`config.mk`:
```
export PLATFORM = asap7
export DESIGN_NAME = instr_encoder_loader
export DESIGN_NICKNAME = d
export VERILOG_FILES = /design/src/rtl/instr_encoder_loader.sv
export SDC_FILE = /design/constraint.sdc
export NUM_CORES = 1
export LEC_CHECK = 0
export BUFFER_PORTS_ARGS = -buffer_cell BUFx2_ASAP7_75t_R
export CAP_MARGIN = 20
export CORE_AREA = 2 2 16 16.2
export CORNER = BC
export DETAILED_ROUTE_END_ITERATION = 6
export DIE_AREA = 0 0 18 18.2
export PLACE_DENSITY = 0.69
export SKIP_LAST_GASP = 1
export SYNTH_ARGS = -nofsm -noshare
export SYNTH_HDL_FRONTEND = slang
export SYNTH_SLANG_ARGS = --single-unit
```
`constraint.sdc`:
```
# times in ps, capacitances in fF
create_clock -name clk -period 310 [get_ports clk]
set_clock_uncertainty 10 [all_clocks]
set_input_delay 77.5 -clock clk [delete_from_list [all_inputs] [get_ports clk]]
set_output_delay 77.5 -clock clk [all_outputs]
set_load 0.5 [all_outputs]
```
`src/rtl/instr_encoder_loader.sv`:
```
// instr_encoder_loader: packs decoded instruction fields into 24-bit words and
// streams them through a small FIFO into instruction memory at consecutive addresses.
module instr_encoder_loader #(
  parameter int ADDR_W = 8,
  parameter int DEPTH  = 4
) (
  input  logic              clk,
  input  logic              rst_n,
  input  logic              start,
  input  logic [ADDR_W-1:0] base_addr,
  input  logic              in_valid,
  output logic              in_ready,
  input  logic [0:5]        op,
  input  logic [0:1]        Rd,
  input  logic [0:1]        Rs,
  input  logic [0:1]        Rt,
  input  logic [0:11]       immediate,
  input  logic              last,
  output logic              mem_we,
  output logic [ADDR_W-1:0] mem_addr,
  output logic [0:23]       mem_wdata,
  input  logic              mem_ready,
  output logic              busy,
  output logic              done,
  output logic [ADDR_W:0]   count
);
  localparam int PW = $clog2(DEPTH);
  typedef enum logic [1:0] {IDLE, LOAD, DRAIN, DONE} state_t;
  state_t            state;
  logic [23:0]       fifo [DEPTH];
  logic [PW-1:0]     wp, rp;
  logic [PW:0]       occ;
  logic [ADDR_W-1:0] addr;
  logic              full, empty, push, pop;
  assign full      = occ == (PW+1)'(DEPTH);
  assign empty     = occ == '0;
  assign in_ready  = (state == LOAD) && !full;
  assign push      = in_valid && in_ready;
  assign mem_we    = !empty && (state == LOAD || state == DRAIN);
  assign pop       = mem_we && mem_ready;
  assign mem_addr  = addr;
  // Empty FIFO reads as zero so the unreset storage never leaks onto the bus.
  assign mem_wdata = empty ? '0 : fifo[rp];
  always_ff @(posedge clk)
    if (push) fifo[wp] <= {op, Rd, Rs, Rt, immediate};
  always_ff @(posedge clk or negedge rst_n)
    if (!rst_n) begin
      state <= IDLE;
      wp    <= '0;
      rp    <= '0;
      occ   <= '0;
      addr  <= '0;
      count <= '0;
      busy  <= 1'b0;
      done  <= 1'b0;
    end else begin
      occ <= occ + (PW+1)'(push) - (PW+1)'(pop);
      if (push) wp <= wp + 1'b1;
      if (pop) begin
        rp   <= rp + 1'b1;
        addr <= addr + 1'b1;
        if (count != '1) count <= count + 1'b1;
      end
      case (state)
        IDLE:
          if (start) begin
            state <= LOAD;
            addr  <= base_addr;
            count <= '0;
            busy  <= 1'b1;
          end
        LOAD:
          if (push && last) state <= DRAIN;
        DRAIN:
          if (empty) begin
            state <= DONE;
            busy  <= 1'b0;
            done  <= 1'b1;
          end
        DONE: begin
          state <= IDLE;
          done  <= 1'b0;
        end
      endcase
    end
endmodule
```
==> impl_metrics.csv, run 1 <==
group,metric,value,unit
cells_and_area,final_cell_mix,"INVx1 (125), OA21x2 (101), DFFHQNx1 (96)",
min_path,hp-class,"primary input to flop",
drt,wl,2244,um
setup_path,path_delay_family,"buffers and inverters",
place,hpwl,1378,um
timing,setup_viol,0,
floorplan,pin_count,83,
drt,firstDrtPassIters,5,
clock_network,clock-sinks,124,
place,gp_congestion,0.5718,
floorplan,fp.dieH,18.20,um
setup_path,crit_chain,"BUFx6f > BUFx10 > NAND2x1 > OA211x2 > OA21x2 > BUFx2",
synthesis,syn_inst,756,
clock_network,clk_pin_slew_worst_paths,11,ps
drt,ant_nets,0,
setup_path,critPathKind,"flop to output port",
drt,wl_per_cell,2.360,um
grt,grt_use_total,0.08044,
flow_run,max-cap-violations,0,
setup_path,arrival,218,ps
timing,hold_viol_final,0,
timing,maxSlewHeadroom,0.5860,
drt,vias_per_cell,7.983,
cells_and_area,final_common_cell,"INVx1",
drt,dr_total_vias,7592,
synthesis,yosys.area.top_type_share,0.2912,
setup_path,rr_worst_depth,7,
floorplan,core-area,195.6,um^2
timing,post-route-min-period,305.0,ps
floorplan,fp.dieArea,327.6,um^2
power,power.leakage,60.95,nW
synthesis,ys_ff_latch,124,
setup_path,rr_endpoint,"occ[2]",
setup_path,cp-start-kind,"flop",
setup_path,crit_required,223,ps
drt,routed-wl-m4,274,um
drt,wl_m3,1079,um
setup_path,setup.reg_to_reg.worst_slack,49,ps
place,io_buffer_count,82,
drt,m2Wirelength,821,um
synthesis,avgSynthCellArea,0.1272,um^2
cells_and_area,design_area,108.2,um^2
floorplan,die_w,18,um
synthesis,seq_area_frac_synth,0.4016,
cells_and_area,fin_cells,951,
timing,timing.final.crit_share,0.9839,
synthesis,synth_top_area_cell,"DFFHQNx1",
timing,slew_violations,0,
synthesis,ys_top_cells_by_area,"DFFHQNx1 (29%), DFFASRHQNx1 (11%), OA21x2 (11%), OR5x1 (9.1%), OA211x2 (6.4%)",
clock_network,cts_tree,"done",
cells_and_area,drive_above_1_share,0.3943,
drt,route.detailed.drc,0,
clock_network,htreeDepth,4,
place,place_area,101.9,um^2
timing,clock.fmax,3.279,GHz
cells_and_area,diodes,0,
clock_network,cts_hold_buf,0,
run_status,status,"finished clean",
setup_path,r2r-start,"state[0]",
grt,gr-total-overflow,0,
setup_path,cp.depth,6,
setup_path,worstSetupEndpoint,"mem_wdata[13]",
floorplan,start_util,0.4914,
power,power-per-cell-area,37390,nW/um^2
grt,grt_pass1_wl,3438,um
clock_network,cts_root_buf,"BUFx4",
clock_network,clock_path_buffers,2,
synthesis,synth_cell_types,38,
setup_path,cp_slowest_cell,"DFFASRHQNx1",
setup_path,crit_fanout,32,
clock_network,cts_made_buffers,17,
synthesis,yosysWarnings,1,
clock_network,clock_latency,61,ps
setup_path,cp.buffers_inverters,3,
cells_and_area,syn_to_final_growth,12.60,%
grt,grt_max_degree,76,
place,dp_cells,914,
floorplan,rows,52,
cells_and_area,fin_nets,874,
setup_path,cp-startpoint,"rp[0]",
drt,dr.first_iter.drc_count,187,
power,ir_drop,8983,uV
synthesis,syn_area,96.13,um^2
setup_path,max_stage_delay,43,ps
setup_path,end_kind,"output port",
timing,tightest_slew,132.5,ps
grt,grt_pass1_vias,6844,
per-layer routing:
metal | track usage | vias to the layer above | share of wire
M2 | 0.1805 | 4106 | 0.37
M5 | 0.02337 | 0 | 0.030
M3 | 0.1596 | 590 | 0.48
M4 | 0.02865 | 79 | 0.12
M1 | - | 2817 | -
M7 | 0 | - | 0
M6 | 0 | 0 | 0
logic make-up (layout without fill, tap and decap cells):
kind of cell / Yosys count / in the layout / share of synthesized area
buffers and inverters: 203 / 267 / 0.1259
xor gates and xnor gates: 9 / 9 / 0.01517
AOI/OAI and AO/OA: 202 / 202 / 0.2234
adders and majority gates: 1 / 1 / 0.002123
and+or+nand+nor: 216 / 216 / 0.2313
DFF: 124 / 124 / 0.4016
other: 1 / 28 / 0.0004550
synth_stat cells (all sizes together):
master,n
FA,1
OA21,101
DFFASRHQN,28
DFFHQN,96
AND2,7
XOR2,1
OAI21,5
TIEHI,1
OR5,75
NAND2,54
AOI211,2
AND4,5
AOI21,1
NAND3,2
OR3,13
AO31,1
AND5,26
AO21,37
OR4,7
BUF,75
AND3,14
OAI22,1
INV,128
OA211,53
AO221,1
NOR2,8
XNOR2,8
OR2,5
timing repair:
item / in CTS / in global routing
pin swaps: 0 / 2
gates resized for setup: 5 / 10
gates cloned: 0 / 2
endpoints found under the setup margin: 24 / 24
setup buffers: 2 / 2
flip-flops by register name (all words and copies together), names as in the netlist:
register	count
fifo	96
count	9
mem_addr	8
occ	3
rp	2
state	2
wp	2
busy	1
done	1
worst register-to-register path, delay by kind of cell (launching register included):
family | cells | stage delay, ps
and+or+nand+nor | 1 | 40
xor gates and xnor gates | 2 | 49
adders and majority gates | 1 | 19
AOI/OAI and AO/OA | 2 | 41
buffers and inverters | 1 | 16
DFF | 1 | 71
area by class of cell:
cell class / instances / area (um^2)
inverter: 128 / 5.672
tie: 28 / 1.225
clock buffer: 27 / 5.088
timing repair buffer: 108 / 8.981
fill: 1034 / 87.36
sequential: 124 / 38.61
clock inverter: 4 / 0.2624
tap: 104 / 3.033
multi-input combinational: 428 / 45.37
how the worst min path moves through the flow:
stage | startpoint | endpoint | slack [ps] | cells past startpoint
2_1_floorplan | fifo[1][13] | fifo[1][13] | 35 | 2
3_3_place_gp | fifo[3][0] | fifo[3][0] | 36 | 2
3_5_place_dp | fifo[1][13] | fifo[1][13] | 36 | 2
4_1_cts | base_addr[3] | mem_addr[3] | 16 | 3
5_1_grt | base_addr[3] | mem_addr[3] | 15 | 3
6_report | base_addr[3] | mem_addr[3] | 18 | 3
where the power goes:
part           leakage, nW  total [W]  switching, W  internal (W)
clock network         4.93   0.000702      0.000249      0.000454
logic                 38.5    0.00204      0.000970       0.00107
registers             17.6    0.00131      0.000185       0.00112
per-stage QoR:
stage                     hold slack, ps  setup slack, ps  setup TNS [ps]  utilization  total power, W
final                              18.42            4.986               0       0.5534        0.004047
after global routing               15.06          -0.6037         -0.6037       0.5534        0.004181
after CTS                          15.90            1.963               0       0.5499        0.004015
after detailed placement           35.85            45.84               0       0.5210        0.003307
after global placement             35.59            48.64               0       0.5210        0.003288
after floorplan                    34.88            59.11               0            -        0.003012
(Power assumes the default switching activity.)
==> run 2, diff against run 1 <==
--- a/config.mk
+++ b/config.mk
@@ -11,6 +11,7 @@
 export CORNER = BC
 export DETAILED_ROUTE_END_ITERATION = 6
 export DIE_AREA = 0 0 18 18.2
+export MAX_ROUTING_LAYER = M5
 export PLACE_DENSITY = 0.69
 export SKIP_LAST_GASP = 1
 export SYNTH_ARGS = -nofsm -noshare
==> impl_metrics.csv, run 2 (synthesized netlist as in run 1, its figures left out) <==
group,metric,value,unit
grt,grt_pass1_vias,6797,
setup_path,cp-startpoint,"rp[0]",
clock_network,clock-sinks,124,
setup_path,critPathKind,"flop to output port",
grt,m2_usage,0.1845,
setup_path,end_kind,"output port",
power,power.leakage,60.55,nW
clock_network,clock_path_buffers,2,
cells_and_area,top_register,"fifo",
setup_path,crit_fanout,33,
floorplan,pin_count,83,
cells_and_area,drive_above_1_share,0.3962,
grt,grt_use_total,0.1065,
timing,post-route-min-period,304.9,ps
cells_and_area,final_common_cell,"INVx1",
setup_path,r2r-start,"state[0]",
place,hpwl,1378,um
place,io_buffer_count,82,
clock_network,htreeDepth,4,
min_path,hp-class,"primary input to flop",
drt,vias_per_cell,7.955,
clock_network,cts_hold_buf,0,
timing,tightest_slew,166.3,ps
cells_and_area,final_cell_mix,"INVx1 (124), OA21x2 (101), DFFHQNx1 (96)",
place,dp_cells,914,
grt,grt_pass1_wl,3465,um
timing,timing.final.crit_share,0.9836,
floorplan,fp.dieH,18.20,um
timing,setup_viol,0,
timing,maxSlewHeadroom,0.4804,
clock_network,clock_latency,61,ps
drt,dr_total_vias,7573,
floorplan,fp.dieArea,327.6,um^2
timing,fin_tns_setup,0,ps
cells_and_area,fin_cells,952,
grt,gr-total-overflow,0,
timing,setup_ws,5.076,ps
place,gp_congestion,0.6193,
floorplan,rows,52,
floorplan,start_util,0.4914,
cells_and_area,fin_nets,874,
cells_and_area,largest_register_ffs,96,
min_path,min_from,"base_addr[3]",
drt,dr.first_iter.drc_count,174,
floorplan,die_w,18,um
setup_path,crit_required,223,ps
cells_and_area,diodes,0,
clock_network,clk_pin_slew_worst_paths,11,ps
place,place_area,101.9,um^2
grt,grt_max_degree,76,
drt,wl_per_cell,2.358,um
cells_and_area,syn_to_final_growth,12.29,%
cells_and_area,fin_util,0.5518,
power,ir_drop,8271,uV
power,power-per-cell-area,37110,nW/um^2
drt,route.detailed.drc,0,
grt,use_m4,0.03104,
floorplan,core-area,195.6,um^2
drt,wl,2245,um
drt,ant_nets,0,
timing,hold_viol_final,0,
setup_path,cp-start-kind,"flop",
cells_and_area,design_area,107.9,um^2
clock_network,cts_tree,"done",
drt,firstDrtPassIters,4,
grt,use_m3,0.1604,
timing,clock.fmax,3.280,GHz
place,post-place-ws,46.33,ps
flow_run,max-cap-violations,0,
clock_network,cts_root_buf,"BUFx4",
setup_path,arrival,217,ps
clock_network,cts_made_buffers,17,
timing,slew_violations,0,
grt,grt.busiest_layer,"M2",
cells_and_area,n_fill_cell,1014,
run_status,status,"finished clean",
-- run 2: path summary, 6_finish.rpt --
kind                           endpoint  slack (ps)  depth (start not counted)
setup reg to reg                 occ[2]          50                          7
setup / recovery           mem_wdata[7]           5                          6
hold / removal              mem_addr[3]          19                          3
hold reg to reg             fifo[1][13]          36                          2
max in group asynchronous   mem_addr[3]         245                          1
min in group asynchronous      count[7]          21                          1
-- run 2: routing by layer --
metal	routed length, um	up-vias
M1	-	2820
M2	822	4107
M7	0	-
M5	65	0
M4	299	65
M3	1058	581
M6	0	0
-- run 2: through the flow --
| step | hold slack [ps] | total power [W] |
|---|---|---|
| after floorplan | 34.88 | 0.003012 |
| after global placement | 35.60 | 0.003288 |
| after detailed placement | 35.70 | 0.003307 |
| after CTS | 16.42 | 0.003976 |
| after global routing | 15.22 | 0.004140 |
| final | 18.71 | 0.004006 |
-- run 2: what timing repair did --
| item | CTS | global route |
|---|---|---|
| pin swaps | 0 | 6 |
| setup buffers | 2 | 2 |
| gates cloned | 0 | 2 |
| gates resized for setup | 5 | 10 |
| endpoints found under the hold margin | 0 | 0 |
| setup endpoints to repair | 24 | 24 |
-- run 2: where the power goes --
group	switching (W)	internal (W)
Clock	0.000249	0.000414
Sequential	0.000185	0.00112
Combinational	0.000968	0.00107
-- run 2: final cells by class --
cell class              count  area [um^2]  area share
repair buffers            108        8.967     0.08307
clock buffers              28        4.768     0.04417
multi-input cells         428        45.37      0.4204
well taps                 104        3.033     0.02810
tie cells                  28        1.225     0.01135
inverters                 128        5.672     0.05255
clock inverters             4       0.2916    0.002702
flip-flops and latches    124        38.61      0.3577
-- run 2: worst max-delay path, stage by stage, from the launching register on --
cell and delay (ps):
DFFASRHQNx1 43, BUFx6f 17, BUFx6f 25, NAND2x1 8, OA211x2 26, OA21x2 18, BUFx2 14
==> run 3, diff against run 2 <==
--- a/config.mk
+++ b/config.mk
@@ -5,14 +5,15 @@
 export SDC_FILE = /design/constraint.sdc
 export NUM_CORES = 1
 export LEC_CHECK = 0
+export ABC_AREA = 1
 export BUFFER_PORTS_ARGS = -buffer_cell BUFx2_ASAP7_75t_R
 export CAP_MARGIN = 20
-export CORE_AREA = 2 2 16 16.2
+export CORE_AREA = 2 2 15.5 15.7
 export CORNER = BC
 export DETAILED_ROUTE_END_ITERATION = 6
-export DIE_AREA = 0 0 18 18.2
+export DIE_AREA = 0 0 17.5 17.7
 export MAX_ROUTING_LAYER = M5
-export PLACE_DENSITY = 0.69
+export PLACE_DENSITY = 0.68
 export SKIP_LAST_GASP = 1
 export SYNTH_ARGS = -nofsm -noshare
 export SYNTH_HDL_FRONTEND = slang
==> impl_metrics.csv, run 3 <==
group,metric,value,unit
grt,grt_use_total,0.08895,
cells_and_area,fin_cells,867,
setup_path,end_kind,"output port",
timing,timing.final.crit_share,0.9886,
synthesis,syn_area,88.46,um^2
cells_and_area,final_cell_mix,"NAND2x1 (116), AO21x1 (102), OA21x2 (97)",
floorplan,fp.dieArea,309.8,um^2
timing,holdWs,19.15,ps
grt,gr-total-overflow,0,
drt,routed.top_layer,"M5",
clock_network,clk_pin_slew_worst_paths,12,ps
synthesis,syn_inst,648,
clock_network,cts_tree,"done",
clock_network,clock-sinks,124,
drt,wl,1711,um
synthesis,synth_compound_area_frac,0.2847,
cells_and_area,drive_above_1_share,0.3403,
clock_network,clock_latency,62,ps
timing,post-route-min-period,306.5,ps
synthesis,synth_cell_types,28,
timing,rsz0062_at_grt,"true",
synthesis,synthAdderAreaFrac,0.002308,
drt,wl_m3,818,um
timing,slew_violations,0,
drt,ant_nets,0,
setup_path,cp-start-kind,"flop",
floorplan,rows,50,
power,power-per-cell-area,38600,nW/um^2
timing,hold_viol_final,0,
clock_network,htreeDepth,4,
power,net-switching-power,0.001331,W
setup_path,crit_fanout,48,
drt,route.detailed.drc,0,
drt,routed-wl-m4,133,um
drt,m2Wirelength,678,um
cells_and_area,fin_util,0.5618,
synthesis,yosys-top-cells-count,"NAND2x1 (116), AO21x1 (102), OA21x2 (97), DFFHQNx1 (96), INVx1 (38)",
drt,wl_per_cell,1.973,um
run_status,status,"finished clean",
flow_run,max-cap-violations,0,
clock_network,cts_made_buffers,17,
synthesis,synth.most_common_cell,"NAND2x1",
cells_and_area,fin_nets,793,
min_path,hp-class,"primary input to flop",
grt,grt_pass1_vias,5648,
floorplan,core-area,181.5,um^2
setup_path,arrival,219,ps
power,p_seq_frac,0.350,
place,dp_cells,833,
cells_and_area,top_register,"fifo",
grt,grt_max_degree,49,
drt,dr.first_iter.drc_count,127,
synthesis,async_flop_share,0.2258,
timing,setup_viol,0,
synthesis,yosysWarnings,1,
drt,dr_total_vias,5883,
cells_and_area,syn_to_final_growth,15.30,%
clock_network,cts_root_buf,"BUFx4",
floorplan,die_w,17.50,um
floorplan,pin_count,83,
power,clock_power_share,0.180,
cells_and_area,final_common_cell,"NAND2x1",
synthesis,ys.flop_type,"DFFHQNx1",
floorplan,fp.dieH,17.70,um
synthesis,seq_area_frac_synth,0.4365,
drt,vias_per_cell,6.785,
synthesis,ys_ff_latch,124,
timing,tightest_slew,103.9,ps
grt,grt_pass1_wl,2789,um
synthesis,synthSimpleGateAreaFrac,0.1899,
setup_path,crit_required,223,ps
power,p_sw_frac,0.3381,
power,pwr-share-comb,0.470,
place,gp_congestion,0.5961,
timing,maxSlewHeadroom,0.6754,
timing,clock.fmax,3.263,GHz
setup_path,critPathKind,"flop to output port",
synthesis,synth_xor_area_frac,0.01994,
power,power.leakage,57.90,nW
setup_path,setup.reg_to_reg.worst_slack,66,ps
place,hpwl,1183,um
synthesis,synth_comb_area_leader,"compound AO/OA/AOI/OAI gates",
floorplan,start_util,0.4873,
power,ir_drop,8317,uV
synthesis,ys_top_cells_by_area,"DFFHQNx1 (32%), DFFASRHQNx1 (12%), NAND2x1 (11%), OA21x2 (11%), AO21x1 (10%)",
cells_and_area,largest_register_ffs,96,
synthesis,yosys.area.top_type_share,0.3165,
synthesis,synth_top_area_cell,"DFFHQNx1",
clock_network,cts_hold_buf,0,
place,io_buffer_count,82,
drt,firstDrtPassIters,2,
cells_and_area,diodes,0,
power,p_int,0.002606,W
clock_network,clock_path_buffers,2,
synthesis,avgSynthCellArea,0.1365,um^2
[run 3: cell count changes after synthesis, moves of 12 or more]
cell and delta:
NOR2x1 +26, AO21x1 +77, AND5x1 -26, AOI21x1 +32, OAI21x1 +14, NAND2x1 +62, INVx1 -87, OR5x1 -75
AO21x2 -12, OA211x2 -53, BUFx2 -28
[run 3: final cells by class]
type,count,area [um^2]
fill,941,79.53
multi-input combinational,442,43.94
sequential,124,38.61
timing repair buffer,101,8.048
clock buffer,25,4.884
tap,100,2.916
inverter,40,1.793
tie,28,1.225
clock inverter,7,0.5686
[run 3: timing repair]
item	in CTS	in global routing
resized for setup	2	6
hold endpoints to repair	0	0
setup endpoints to repair	24	25
setup buffers	1	1
[run 3: worst paths after layout]
check / from / to / depth (start not counted)
setup / recovery: rp[1] / mem_wdata[1] / 5
hold / removal: base_addr[4] / mem_addr[4] / 3
setup reg to reg: state[1] / fifo[0][16] / 8
hold reg to reg: count[8] / count[8] / 1
max in group asynchronous: rst_n / mem_addr[2] / 1
min in group asynchronous: rst_n / count[8] / 1
[run 3: critical path: stages (launching register included)]
cell and delay, ps:
DFFASRHQNx1 45, BUFx6f 26, AO21x1 27, AO21x1 18, AOI21x1 8, BUFx2 16
[run 3: power by group through the flow]
stage	clock, W	combinational [W]	sequential (W)
floorplan	0	0.00154	0.00138
global placement	0	0.00182	0.00140
detailed placement	0	0.00184	0.00140
CTS	0.000714	0.00186	0.00138
global route	0.000735	0.00195	0.00140
finish	0.000707	0.00185	0.00138
[run 3: metal layers]
metal	vias to the layer above	global-route usage
M1	2321	-
M2	3224	0.1546
M3	263	0.1297
M4	75	0.02365
M5	0	0.02701
M6	0	-
M7	-	-
[run 3: cell families (layout without fill, tap and decap cells)]
kind of cell	Yosys count	in the layout
and+or+nand+nor	177	177
AOI/OAI and AO/OA	253	253
adders and majority gates	1	1
buffers and inverters	81	173
xor gates and xnor gates	11	11
other	1	28
DFF	124	124
[run 3: through the flow]
stage | setup slack [ps] | cell area, um^2 | total power (W) | setup TNS, ps
2_1_floorplan | 75.12 | 89.64 | 0.002919 | 0
3_5_place_dp | 61.79 | 96.23 | 0.003245 | 0
6_report | 3.534 | 102.0 | 0.003937 | 0
5_1_grt | -0.3886 | 102.0 | 0.004080 | -0.3973
3_3_place_gp | 61.41 | 96.23 | 0.003222 | 0
4_1_cts | 0.1844 | 101.8 | 0.003956 | 0
